## src/rtl/wdog_pkg.sv

```systemverilog
// rtl/wdog_pkg.sv - watchdog register map, key, op/state enums and write-step helpers
package wdog_pkg;

    localparam logic [11:0] REG_LOAD    = 12'h000;
    localparam logic [11:0] REG_CONTROL = 12'h008;
    localparam logic [11:0] REG_INTCLR  = 12'h00C;
    localparam logic [11:0] REG_LOCK    = 12'hC00;
    localparam logic [31:0] UNLOCK_KEY  = 32'h1ACCE551;

    typedef enum logic {OP_CFG, OP_KICK} op_t;

    typedef enum logic [1:0] {IDLE, SETUP, ACCESS, DONE} state_t;

    // Every sequence ends with the relock write; its step index depends on the op.
    function automatic logic [1:0] last_step(input op_t op);
        return (op == OP_CFG) ? 2'd3 : 2'd2;
    endfunction

    function automatic logic [11:0] step_addr(input op_t op, input logic [1:0] step);
        if (step == 2'd0 || step == last_step(op)) return REG_LOCK;
        if (op == OP_KICK) return REG_INTCLR;
        return (step == 2'd1) ? REG_LOAD : REG_CONTROL;
    endfunction

    function automatic logic [31:0] step_data(input op_t op, input logic [1:0] step,
                                              input logic [31:0] load, input logic [1:0] ctrl);
        if (step == 2'd0) return UNLOCK_KEY;
        if (step == last_step(op)) return 32'h0;
        if (op == OP_KICK) return 32'h1;
        return (step == 2'd1) ? load : {30'b0, ctrl};
    endfunction

endpackage

```

## src/rtl/wdog_kick_timer.sv

```systemverilog
// rtl/wdog_kick_timer.sv - periodic auto-kick counter raising a sticky pending flag
module wdog_kick_timer #(
    parameter int AUTO_W = 16
) (
    input  logic              clk,
    input  logic              rst,
    input  logic              en,
    input  logic [AUTO_W-1:0] period,
    input  logic              restart,
    input  logic              clr,
    output logic              pend
);

    localparam logic [AUTO_W-1:0] ONE = {{(AUTO_W-1){1'b0}}, 1'b1};

    logic [AUTO_W-1:0] cnt;
    logic              active;
    logic              hit;

    assign active = en && (period != '0);
    // >= rather than == so a period shortened below the running count wraps at once
    assign hit    = active && (cnt >= period - ONE);

    // Counter held at 0 while disabled (covers auto_en falling); set beats clear on pend
    always_ff @(posedge clk) begin
        if (rst) begin
            cnt  <= '0;
            pend <= 1'b0;
        end else begin
            if (!active || restart || hit) begin
                cnt <= '0;
            end else begin
                cnt <= cnt + ONE;
            end
            pend <= hit || (pend && !clr);
        end
    end

endmodule

```

## src/rtl/wdog_service_ctrl.sv

```systemverilog
// rtl/wdog_service_ctrl.sv - APB master running unlock/write/relock sequences on the watchdog
module wdog_service_ctrl
    import wdog_pkg::*;
#(
    parameter int AUTO_W = 16
) (
    input  logic              apb_clk,
    input  logic              apb_rst,
    input  logic              cfg_req,
    input  logic [31:0]       cfg_load,
    input  logic [1:0]        cfg_ctrl,
    output logic              cfg_ack,
    input  logic              kick_req,
    output logic              kick_ack,
    input  logic              auto_en,
    input  logic [AUTO_W-1:0] auto_period,
    output logic              psel,
    output logic              penable,
    output logic              pwrite,
    output logic [11:0]       paddr,
    output logic [31:0]       pwdata,
    input  logic              pready,
    input  logic              pslverr,
    output logic              busy,
    output logic              err
);

    state_t      state;
    op_t         op;
    logic [1:0]  step;
    logic [1:0]  next_step;
    logic        manual;
    logic [31:0] act_load;
    logic [1:0]  act_ctrl;
    logic [31:0] cap_load;
    logic [1:0]  cap_ctrl;
    logic        cfg_pend;
    logic        kick_pend;
    logic        auto_pend;
    logic        cfg_go;
    logic        kick_go;
    logic        cur_relock;
    logic        seq_end;
    logic        kick_end;

    assign cfg_go     = cfg_req || cfg_pend;
    assign kick_go    = kick_req || kick_pend || auto_pend;
    assign cur_relock = (step == last_step(op));
    assign seq_end    = (state == ACCESS) && pready && cur_relock;
    assign kick_end   = seq_end && (op == OP_KICK);
    // A slave error skips straight to the relock so the watchdog is never left unlocked
    assign next_step  = pslverr ? last_step(op) : step + 2'd1;

    // Request capture: cfg is consumed at grant, kick stays pending until a kick completes
    always_ff @(posedge apb_clk) begin
        if (apb_rst) begin
            cfg_pend  <= 1'b0;
            kick_pend <= 1'b0;
            cap_load  <= '0;
            cap_ctrl  <= '0;
        end else begin
            cfg_pend  <= (state != IDLE) && cfg_go;
            kick_pend <= kick_req || (kick_pend && !kick_end);
            if (cfg_req) begin
                cap_load <= cfg_load;
                cap_ctrl <= cfg_ctrl;
            end
        end
    end

    // Sequencer: arbitration, APB phases and registered bus/ack/status outputs
    always_ff @(posedge apb_clk) begin
        if (apb_rst) begin
            state    <= IDLE;
            op       <= OP_CFG;
            step     <= '0;
            manual   <= 1'b0;
            act_load <= '0;
            act_ctrl <= '0;
            psel     <= 1'b0;
            penable  <= 1'b0;
            pwrite   <= 1'b0;
            paddr    <= '0;
            pwdata   <= '0;
            busy     <= 1'b0;
            err      <= 1'b0;
            cfg_ack  <= 1'b0;
            kick_ack <= 1'b0;
        end else begin
            cfg_ack  <= 1'b0;
            kick_ack <= 1'b0;
            case (state)
                IDLE: begin
                    if (cfg_go || kick_go) begin
                        state   <= SETUP;
                        step    <= '0;
                        psel    <= 1'b1;
                        penable <= 1'b0;
                        pwrite  <= 1'b1;
                        busy    <= 1'b1;
                        paddr   <= REG_LOCK;
                        pwdata  <= UNLOCK_KEY;
                        if (cfg_go) begin
                            op       <= OP_CFG;
                            err      <= 1'b0;
                            act_load <= cfg_req ? cfg_load : cap_load;
                            act_ctrl <= cfg_req ? cfg_ctrl : cap_ctrl;
                        end else begin
                            op     <= OP_KICK;
                            manual <= kick_req || kick_pend;
                        end
                    end
                end
                SETUP: begin
                    penable <= 1'b1;
                    state   <= ACCESS;
                end
                ACCESS: begin
                    if (pready) begin
                        if (pslverr) begin
                            err <= 1'b1;
                        end
                        if (cur_relock) begin
                            state    <= DONE;
                            psel     <= 1'b0;
                            penable  <= 1'b0;
                            pwrite   <= 1'b0;
                            cfg_ack  <= (op == OP_CFG);
                            kick_ack <= (op == OP_KICK) && manual;
                        end else begin
                            state   <= SETUP;
                            penable <= 1'b0;
                            step    <= next_step;
                            paddr   <= step_addr(op, next_step);
                            pwdata  <= step_data(op, next_step, act_load, act_ctrl);
                        end
                    end
                end
                DONE: begin
                    busy  <= 1'b0;
                    state <= IDLE;
                end
                default: state <= IDLE;
            endcase
        end
    end

    wdog_kick_timer #(
        .AUTO_W(AUTO_W)
    ) u_kick_timer (
        .clk     (apb_clk),
        .rst     (apb_rst),
        .en      (auto_en),
        .period  (auto_period),
        .restart (seq_end),
        .clr     (kick_end),
        .pend    (auto_pend)
    );

endmodule

```

## config.mk

```make
export PLATFORM = ihp-sg13g2
export DESIGN_NAME = wdog_service_ctrl
export DESIGN_NICKNAME = d
export VERILOG_FILES = /design/src/rtl/wdog_pkg.sv /design/src/rtl/wdog_kick_timer.sv /design/src/rtl/wdog_service_ctrl.sv
export SDC_FILE = /design/constraint.sdc
export NUM_CORES = 1
export LEC_CHECK = 0
export BUFFER_PORTS_ARGS = -buffer_cell sg13g2_buf_2
export CORE_UTILIZATION = 55
export CTS_BUF_LIST = sg13g2_buf_8
export DETAILED_ROUTE_END_ITERATION = 6
export PLACE_DENSITY = 0.79
export SYNTH_ARGS = -nofsm -noshare
export SYNTH_HDL_FRONTEND = slang
export SYNTH_HIERARCHICAL = 1
export SYNTH_SLANG_ARGS = --single-unit
```

## constraint.sdc

```tcl
create_clock -name apb_clk -period 4.55 [get_ports apb_clk]
set_input_delay 0.455 -clock apb_clk [delete_from_list [all_inputs] [get_ports apb_clk]]
set_output_delay 0.455 -clock apb_clk [all_outputs]
set_load 0.01 [all_outputs]
```

# Yosys cells after proc, flatten, opt, wreduce, memory -nomap -nowiden

Index checks and enable logic that the tools add are counted.

Register bits: 143
Input port bits: 57

Mux-type cells: 74
Reductions and logical operators: 38
Equal/unequal tests: 12
Bitwise logic cells: 5
Add/subtract/negate cells: 3
Magnitude comparators: 1

Operators by type and width:

| cell                                                                   | count |
|---|---|
| 32-bit 2-to-1 mux                                                      | 11 |
| 12-bit 2-to-1 mux                                                      | 7 |
| 32-bit one-hot mux with 2 select lines                                 | 1 |
| 1-bit 2-to-1 mux                                                       | 39 |
| 12-bit one-hot mux with 2 select lines                                 | 1 |
| 16-bit by 1-bit adder with 16-bit output (second input constant)       | 1 |
| 16-bit greater-or-equal comparator                                     | 1 |
| 2-bit 2-to-1 mux                                                       | 8 |
| 16-bit nonzero test                                                    | 1 |
| 16-bit by 1-bit subtractor with 16-bit output (second input constant)  | 1 |
| 2-bit != test (second input constant)                                  | 6 |
| 1-bit logical AND                                                      | 9 |
| 1-bit logical OR                                                       | 9 |
| 3-bit AND reduction                                                    | 3 |
| 2-bit one-hot mux with 4 select lines                                  | 1 |
| 4-bit AND reduction                                                    | 2 |
| 1-bit one-hot mux with 2 select lines                                  | 3 |
| 2-bit AND reduction                                                    | 3 |
| 2-bit nonzero test                                                     | 3 |
| 1-bit NOT                                                              | 5 |
| 5-bit AND reduction                                                    | 1 |
| 2-bit by 1-bit equality test with 1-bit output (second input constant) | 2 |
| 2-bit equality test                                                    | 2 |
| 2-bit equality test (second input constant)                            | 2 |
| other kinds (9)                                                        | 11 |

# Longest topological paths before layout

Gate-level depths: netlist (run 1).

Depth after elaboration: 25
Gate-level depth with buffers: 11

# By module

The synthesis (run 1) kept the hierarchy.

By module, submodules not included:

| module            | seq. area each (um^2) | area an instance (um^2) | cells an instance | times used |
|---|---|---|---|---|
| wdog_service_ctrl | 5731.7                | 9650.7                  | 505               | 1 |
| wdog_kick_timer   | 832.8                 | 2861.2                  | 205               | 1 |

# Worst setup path after synthesis (run 1)

OpenSTA, ideal clock, no wires.

Path type: input -> register
From: input auto_period[1]
To: register u_kick_timer.cnt[1]
Data arrival time: 1.758 ns
Path slack: 2.661 ns
Library setup time: 0.130 ns
Stages: 11
Cells stage by stage: buf_16 > nor4_2 > and3_1 > buf_1 > mux2_1 > or3_1 > a221oi_1 > nand3b_1 > a21oi_2 > buf_8 > nor3_2

Longest elaborated chain between the ends: 6
Elaborated cells on any way between the ends: 9
Classes of those cells: add/sub: 1; order compare: 1; reduce/logical: 7

Ends and longest elaborated chain:

| what                                                                                  | RTL line                | source |
|---|---|---|
| start: declaration                                                                    | wdog_service_ctrl.sv:16 | `input logic [AUTO_W-1:0] auto_period,` |
| branches (longest 4 deep; another with 16-bit by 1-bit subtractor with 16-bit output) | --                      |  |
| 1-bit logical OR *                                                                    | wdog_kick_timer.sv:30   | `if (!active \|\| restart \|\| hit) begin` |
| 2-bit OR reduction (no line) *                                                        | --                      |  |
| end signal: assignment                                                                | wdog_kick_timer.sv:33   | `cnt <= cnt + ONE;` |
| end: declaration                                                                      | wdog_kick_timer.sv:16   | `logic [AUTO_W-1:0] cnt;` |

Mark *: on every way between the ends.
A chain may end at the register's enable or synchronous reset.

# Worst setup path in the final report (run 1)

From: input auto_period[6]
To: register u_kick_timer.cnt[7]

The elaborated chain is that of the path after synthesis.

==> results.yml, run 1 <==
status:
  status: "complete, but fails checks"
  violations: "max-fanout violations"
detailed_routing:
  metal2_length_um: 11600
  drt-vias-per-instance: 5.28
  wl_per_cell_um: 21.5
  metal3WireLength_um: 9440
  dr.pass1.iters: 7
  first_iter_violations: 281
  drc_errors: 0
  via_count: 5271
  dr_wl_metal4_um: 349
  ant_nets: 0
  drt-total-wl_um: 21400
grt:
  grt_max_degree: 17
  grt_pass1_wl_um: 34100
  grt_overflow: 0
  antenna_found_initial: 0
  grt_usage_pct: 8.45
  grt_pass1_vias: 5651
sta:
  rsz0062_at_grt: "false"
  finalSetupTns_ns: 0
  worst_slew_pin_slew_ns: 0.436
  period_share_pct: 51.9
  drv_fanout: 1
  finalSetupViolCount: 0
  post-route-min-period_ns: 2.36
  maxSlewViolCount: 0
  maxSlewHeadroom_pct: 82.6
  final_hold_viol_count: 0
  clock_skew_ns: 0.00665
  max_freq_mhz: 423
hold_path:
  holdPathStages: 2
  hold_class: "reg2reg"
  hp-start: "manual"
  min_to: "kick_ack"
clock_network:
  cts_root_buffer: "buf_8"
  cts_tree: "done"
  cts_made_buffers: 49
  clkTransAtPathRegs_ns: 0.02
  clk_latency_ns: 0.30
  cts-resized-gates: 0
  postCtsSetupBuffers: 0
  clk_path_buf_depth: 3
  hold_buffers: 0
  htreeDepth: 5
  cts_num_sinks: 134
place:
  io_buffers: 99
  dp_hpwl_um: 16400
  place.gp.congestion: 0.493
floorplan:
  start_util_pct: 56.5
  core_area_um2: 22100
  die_w_um: 186
  num_tap_cells: 0
  die_area_um2: 34500
  rows: 39
  die_y_um: 186
  ios: 108
critical_path:
  critPathRequiredTime_ns: 4.72
  worstSetupPathType: "in2reg"
  r2r_slack_ns: 2.69
  r2r_cells: 10
  worstPathArrival_ns: 2.53
  rr_startpoint: "u_kick_timer/cnt[2]"
  cp-start-kind: "input port"
  r2r_end: "u_kick_timer/cnt[7]"
  cp-end-kind: "register"
  worstPathMaxFanout: 8
yosys:
  yosys.cell_types.count: 37
  synth-seq-cells: 134
  synthCells: 710
  ys_warn_count: 4
  yosysSeqAreaShare_pct: 52.5
  synth.cell_area_um2: 12500
  avgSynthCellArea_um2: 17.6
cells_and_area:
  fillers: 1050
  final_nets: 1052
  antenna_cells: 0
  drive_gt1_share_pct: 17.2
  area_delta_synth_final_pct: 22.4
power:
  total_power_uw: 3130
  ir_drop_v: 0.00157
  leakage_uw: 0.520
  power_per_cell_area_nw_per_um2: 204
flow_run:
  maxCapViolCount: 0
report_power, final:
part	total (uW)	switching [uW]	internal, uW
clock network	1170	379	790
logic	240	138	102
registers	1720	25.8	1690
total	3130	543	2590
per-stage QoR:
| stage | cells | setup slack (ns) | cell area, um^2 | hold slack, ns | utilization (%) |
|---|---|---|---|---|---|
| detailed placement | 944 | 1.93 | 14100 | 0.273 | 63.8 |
| finish | 999 | 2.19 | 15300 | 0.285 | 69.1 |
| floorplan | 849 | 2.66 | 13500 | 0.255 | - |
| CTS | 999 | 2.26 | 15300 | 0.291 | 69.1 |
| global placement | 944 | 2.04 | 14100 | 0.271 | 63.8 |
| global route | 999 | 2.12 | 15300 | 0.310 | 69.1 |
synthesized netlist by cell type:
library cell,number,area [um^2]
dfrbpq_1,134,6560
nor2_1,92,668
nor3_1,56,508
inv_1,45,245
nor2b_1,45,408
mux2_1,35,635
buf_1,33,240
nand2_1,27,196
a221oi_1,26,377
a21oi_1,25,227
a21o_1,24,305
and2_1,22,200
o21ai_1,20,181
xnor2_1,18,261
nor3_2,14,229
nand3_1,11,99.8
buf_2,9,81.6
nand2b_1,8,72.6
buf_4,7,102
nor4_1,7,76.2
and3_1,5,63.5
buf_8,5,118
a22oi_1,4,43.4
nand3b_1,4,50.8
nor4_2,4,87.1
or4_1,4,58.1
xor2_1,4,58.1
a21oi_2,3,43.5
and4_1,3,43.5
buf_16,3,136
or2_1,3,27.2
or3_1,3,38.1
nand2_2,2,21.8
tiehi,2,14.5
nand2b_2,1,14.5
nand4_1,1,10.9
tielo,1,7.26
placed cells by master (no fill, tap or decap), types with 22 or more instances in the layout:
cell,instances
nor2b_1,45
tiehi,134
nor2_1,92
nor3_1,56
a221oi_1,26
buf_1,53
nand2_1,27
a21o_1,24
a21oi_1,25
buf_2,99
dfrbpq_1,134
and2_1,22
buf_8,49
mux2_1,35
inv_1,51
how the worst max path moves through the flow:
stage | slack, ns | cells after the start | end | start
CTS | 2.26 | 11 | u_kick_timer/cnt[7] | auto_period[6]
detailed placement | 1.93 | 11 | u_kick_timer/cnt[7] | auto_period[6]
floorplan | 2.66 | 11 | u_kick_timer/cnt[1] | auto_period[1]
global placement | 2.04 | 11 | u_kick_timer/cnt[1] | auto_period[6]
finish | 2.19 | 11 | u_kick_timer/cnt[7] | auto_period[6]
global route | 2.12 | 11 | u_kick_timer/cnt[3] | auto_period[6]
state kept, by name, indices dropped and copies added, names as in the netlist:
signal             cells
kick_pend              1
u_kick_timer/pend      1
state                  2
act_load              32
manual                 1
cfg_pend               1
op                     1
kick_ack               1
cap_load              32
pwdata                32
penable                1
pwrite                 1
cfg_ack                1
err                    1
step                   2
paddr                  3
cap_ctrl               2
act_ctrl               2
u_kick_timer/cnt      16
busy                   1
critical path, stage by stage:
cell,delay [ns]
buf_2,0.09
nor4_1,0.26
nand4_1,0.45
xnor2_1,0.21
a221oi_1,0.19
a221oi_1,0.08
or3_1,0.18
a21oi_2,0.10
buf_1,0.17
buf_1,0.26
nor3_2,0.09
cells by family after synthesis:
| group | count (synthesis) | share of synthesized area, % |
|---|---|---|
| muxes | 35 | 5.08 |
| DFF | 134 | 52.5 |
| and+or+nand+nor | 312 | 23.0 |
| other | 3 | 0.174 |
| xor gates and xnor gates | 22 | 2.55 |
| buffers and inverters | 102 | 7.37 |
| AOI/OAI and AO/OA | 102 | 9.41 |
per-layer routing:
layer | global-route usage [%] | part of all wire, %
Metal2 | 20.9 | 54
Metal4 | 0 | 1.6
Metal3 | 13.6 | 44
Metal5 | 0 | 0
area by class of cell:
class / count / area [um^2] / share of cell area, %
clock buffers: 49 / 1160 / 7.55
clock inverters: 6 / 32.7 / 0.213
inverters: 45 / 245 / 1.60
multi-input cells: 471 / 5000 / 32.7
flip-flops and latches: 134 / 6560 / 42.9
tie cells: 142 / 1030 / 6.73
repair buffers: 152 / 1280 / 8.38
Power figures use the tool's default switching activity.
==> run 2, diff against run 1 <==
--- a/config.mk
+++ b/config.mk
@@ -6,10 +6,10 @@
 export NUM_CORES = 1
 export LEC_CHECK = 0
 export BUFFER_PORTS_ARGS = -buffer_cell sg13g2_buf_2
-export CORE_UTILIZATION = 55
+export CORE_UTILIZATION = 53
 export CTS_BUF_LIST = sg13g2_buf_8
 export DETAILED_ROUTE_END_ITERATION = 6
-export PLACE_DENSITY = 0.79
+export PLACE_DENSITY = 0.8
 export SYNTH_ARGS = -nofsm -noshare
 export SYNTH_HDL_FRONTEND = slang
 export SYNTH_HIERARCHICAL = 1
==> constraint.sdc (replaced) <==
create_clock -name apb_clk -period 2 [get_ports apb_clk]
set_input_delay 0.2 -clock apb_clk [delete_from_list [all_inputs] [get_ports apb_clk]]
set_output_delay 0.2 -clock apb_clk [all_outputs]
set_load 0.01 [all_outputs]
==> run 2 against run 1 <==
The run still ends with max-fanout violations unresolved. Non-clock buffer count rose by 2. Register-to-register slack worse by 2.4 ns. Clock power up 130%. Clock skew rose by 0.0025 ns. Sequential power up 130%. Global-route usage about the same. Critical path type is now reg2reg.
==> results.yml, run 2 (synthesis results as in run 1) <==
cells_and_area:
  area_delta_synth_final_pct: 22.7
  antenna_cells: 0
  fillers: 1163
  final_nets: 1054
  fin_cells: 1001
  largestRegisters: "act_load: 32 flops, cap_load: 32 flops, pwdata: 32 flops"
  multi_input_area_um2: 5000
  drive_gt1_share_pct: 17.4
  final_cell_mix: "dfrbpq_1 (134), tiehi (134), buf_2 (100)"
  postLayoutCoreUtil_pct: 66.3
  regArea_um2: 6560
power:
  ir_drop_v: 0.00646
  leakage_uw: 0.574
  power_per_cell_area_nw_per_um2: 464
critical_path:
  worstPathArrival_ns: 1.92
  cp-end-kind: "register"
  r2r_cells: 8
  crit_chain: "and3_1 > and4_1 > nand3_1 > nor2_1 > and4_1 > nand3_1 > xnor2_1 > nor3_1"
  cp-start-kind: "register"
  crit_path_max_incr_delay_ns: 0.27
  worstPathMaxFanout: 7
  worstSetupPathType: "reg2reg"
  critPathRequiredTime_ns: 2.17
  cpMaxStageDelayCell: "and4_1"
  path_delay_family: "simple AND/OR/NAND/NOR gates"
  worstSetupPathDepth: 8
  path_buf_inv: 0
clock_network:
  clkTransAtPathRegs_ns: 0.03
  hold_buffers: 0
  cts_tree: "done"
  htreeDepth: 5
  clk_path_buf_depth: 3
  clk_latency_ns: 0.30
  cts_made_buffers: 49
  cts_num_sinks: 134
  cts-resized-gates: 0
  cts_root_buffer: "buf_8"
  postCtsSetupBuffers: 0
detailed_routing:
  via_count: 5354
  ant_nets: 0
  wl_per_cell_um: 22.3
  top_layer_used: "Metal4"
  drt-vias-per-instance: 5.35
  metal2_length_um: 12400
  first_iter_violations: 227
  dr_wl_metal4_um: 315
  drt-total-wl_um: 22300
  dr.pass1.iters: 4
  drc_errors: 0
  metal3WireLength_um: 9590
sta:
  fin_ws_ns: 0.244
  worst_slew_pin_slew_ns: 0.471
  post-route-min-period_ns: 1.76
  period_share_pct: 87.8
  maxSlewHeadroom_pct: 81.2
  maxSlewViolCount: 0
  final_hold_viol_count: 0
  rsz0062_at_grt: "false"
  clock_skew_ns: 0.00911
  drv_fanout: 1
  finalSetupTns_ns: 0
  finalSetupViolCount: 0
  max_freq_mhz: 570
floorplan:
  die_y_um: 189
  die_area_um2: 35600
  num_tap_cells: 0
  start_util_pct: 54.0
  die_w_um: 189
  ios: 108
  core_area_um2: 23200
  rows: 40
place:
  place_ws_ns: 0.123
  dp_hpwl_um: 17200
  place.gp.congestion: 0.502
  place_inst: 946
  io_buffers: 99
hold_path:
  holdPathStages: 2
  hold_class: "in2reg"
status:
  status: "complete, but fails checks"
  violations: "max-fanout violations"
grt:
  antenna_found_initial: 0
  grt_usage_pct: 8.46
  grt_max_degree: 17
  grt_pass1_vias: 5657
  grt_pass1_wl_um: 35600
  grt_overflow: 0
flow_run:
  maxCapViolCount: 0
[run 2: changes by cell type in the layout (fill, tap and decap cells not counted)]
cell | previous run | this run
buf_2 | 99 | 100
buf_8 | 49 | 50
[run 2: worst reg2reg max path, delay by kind of cell (launching register included)]
kind	cells	stage delay, ns
XOR/XNOR	1	0.12
flip-flops	1	0.26
AND/OR/NAND/NOR	7	1.24
[run 2: final timing paths]
path	from	endpoint	slack, ns
worst max register to register	u_kick_timer/cnt[0]	u_kick_timer/cnt[14]	0.24
worst min register to register	manual	kick_ack	0.27
worst max-delay path	u_kick_timer/cnt[0]	u_kick_timer/cnt[14]	0.24
worst min-delay path	apb_rst	state[0]	0.07
[run 2: final cells by class]
type,count,area share (%)
Sequential cell,134,42.8
Multi-Input combinational cell,471,32.6
Timing Repair Buffer,154,8.57
Clock buffer,49,7.53
Tie cell,142,6.71
Inverter,45,1.60
Clock inverter,6,0.213
[run 2: per-layer routing]
metal	up-vias	GRT usage [%]
Metal5	-	0
Metal4	0	0
Metal3	72	13.1
Metal2	2346	21.7
Metal1	2936	-
[run 2: power by group]
part	total (uW)	internal (uW)	switching (uW)
Combinational	552	234	318
Clock	2660	1800	863
Sequential	3910	3850	61.3
[run 2: stage by stage]
step,cell area (um^2),hold slack (ns),power (uW)
after floorplan,13500,0.255,4330
after global routing,15300,0.0664,7360
after detailed placement,14200,0.279,4490
after CTS,15300,0.0620,7150
final,15300,0.0743,7130
after global placement,14200,0.269,4470
==> run 3, diff against run 2 <==
==> constraint.sdc (replaced) <==
create_clock -name apb_clk -period 1.6 [get_ports apb_clk]
set_input_delay 0.16 -clock apb_clk [delete_from_list [all_inputs] [get_ports apb_clk]]
set_output_delay 0.16 -clock apb_clk [all_outputs]
set_load 0.01 [all_outputs]
==> run 3 against run 2 <==
Highest routed layer unchanged. Fmax grew 19%. Combinational power up 29%. Sequential share of layout area down 1.2 points. Sequential power rose by 25%. The run still ends with max-fanout violations unresolved. Critical endpoint is now u_kick_timer/cnt[0].
==> results.yml, run 3 (synthesis results as in run 1) <==
grt:
  use_metal4_pct: 0.138
  grt_max_degree: 17
  grtUsagemetal2_pct: 21.7
  grt_pass1_vias: 5834
  grt_overflow: 0
  use_metal3_pct: 13.4
  antenna_found_initial: 0
  grt_pass1_wl_um: 36200
  busiest_layer: "Metal2"
  grt_usage_pct: 8.56
floorplan:
  die_y_um: 189
  ios: 108
  die_w_um: 189
  die_area_um2: 35600
  start_util_pct: 54.0
  num_tap_cells: 0
  core_area_um2: 23200
  rows: 40
sta:
  finalSetupViolCount: 0
  max_freq_mhz: 675
  rsz0062_at_grt: "true"
  drv_fanout: 1
  clock_skew_ns: 0.00561
  final_hold_viol_count: 0
  worst_slew_pin_slew_ns: 0.390
  post-route-min-period_ns: 1.48
  fin_ws_ns: 0.120
  period_share_pct: 92.5
  maxSlewViolCount: 0
  holdWs_ns: 0.0505
  maxSlewHeadroom_pct: 84.5
cells_and_area:
  fin_area_um2: 15800
  largestRegisters: "act_load: 32 flops, cap_load: 32 flops, pwdata: 32 flops"
  area_delta_synth_final_pct: 26.2
  final_nets: 1096
  drive_gt1_share_pct: 19.5
  final_cell_mix: "tiehi (134), dfrbpq_1 (131), buf_2 (113)"
  antenna_cells: 0
  postLayoutCoreUtil_pct: 68.2
  final_common_cell: "tiehi"
power:
  ir_drop_v: 0.00518
  power_per_cell_area_nw_per_um2: 564
  leakage_uw: 0.555
  total_power_uw: 8910
critical_path:
  worstPathArrival_ns: 1.65
  cp-start-kind: "register"
  critPathRequiredTime_ns: 1.77
  r2r_cells: 9
  cp-end-kind: "register"
  worstPathMaxFanout: 8
  worstSetupPathType: "reg2reg"
detailed_routing:
  first_iter_violations: 211
  drc_errors: 0
  wl_per_cell_um: 21.4
  dr_wl_metal4_um: 371
  ant_nets: 0
  via_count: 5438
  metal3WireLength_um: 9560
  dr.pass1.iters: 4
  metal2_length_um: 12400
  drt-total-wl_um: 22400
  drt-vias-per-instance: 5.21
place:
  io_buffers: 99
  place_ws_ns: -0.0862
  dp_hpwl_um: 17400
  post_dp_cell_area_um2: 14500
  place.gp.congestion: 0.504
status:
  status: "complete, but fails checks"
  violations: "max-fanout violations"
hold_path:
  holdPathStages: 3
  hold_class: "in2reg"
clock_network:
  hold_buffers: 0
  clk_latency_ns: 0.30
  clkTransAtPathRegs_ns: 0.03
  cts_made_buffers: 49
  cts_num_sinks: 134
  htreeDepth: 5
  clk_path_buf_depth: 3
  cts_tree: "done"
  cts_root_buffer: "buf_8"
flow_run:
  maxCapViolCount: 0
## run 3: where the power goes
group	switching, uW	internal (uW)
clock	1060	2250
combinational	401	310
sequential	74.8	4820
total	1530	7370
## run 3: timing repair
action,4_1_cts,5_1_grt
gates resized for setup,0,14
setup endpoints to repair,0,16
setup buffers,0,4
## run 3: cell type report
cell class / instances / area (um^2)
sequential: 134 / 6570
multi-input combinational: 471 / 5060
tie: 142 / 1030
clock inverter: 6 / 32.7
inverter: 45 / 245
clock buffer: 49 / 1160
timing repair buffer: 196 / 1700
fill: 1126 / 7360
## run 3: worst paths after layout
| kind | start | slack (ns) | to |
|---|---|---|---|
| max reg2reg | u_kick_timer/cnt[2] | 0.12 | u_kick_timer/cnt[0] |
| max | u_kick_timer/cnt[2] | 0.12 | u_kick_timer/cnt[0] |
| min | kick_req | 0.05 | kick_pend |
| min reg2reg | manual | 0.29 | kick_ack |
## run 3: layer usage
layer / up-vias / part of all wire [%]
Metal1: 3037 / -
Metal2: 2330 / 56
Metal3: 71 / 43
Metal4: 0 / 1.7
Metal5: - / 0
## run 3: worst max-delay path: stages, from the launching register on
cell	delay [ns]
dfrbpq_2	0.21
and3_2	0.12
nor4_2	0.13
a221oi_1	0.10
or4_1	0.18
a221oi_1	0.14
nand3b_1	0.13
a21oi_2	0.11
buf_8	0.12
nor3_2	0.09
## run 3: stage by stage
step	instances	TNS (ns)
after floorplan	849	0
after global placement	984	-0.626
after detailed placement	984	-1.10
after CTS	1039	0
after global routing	1043	-0.0504
final	1043	0
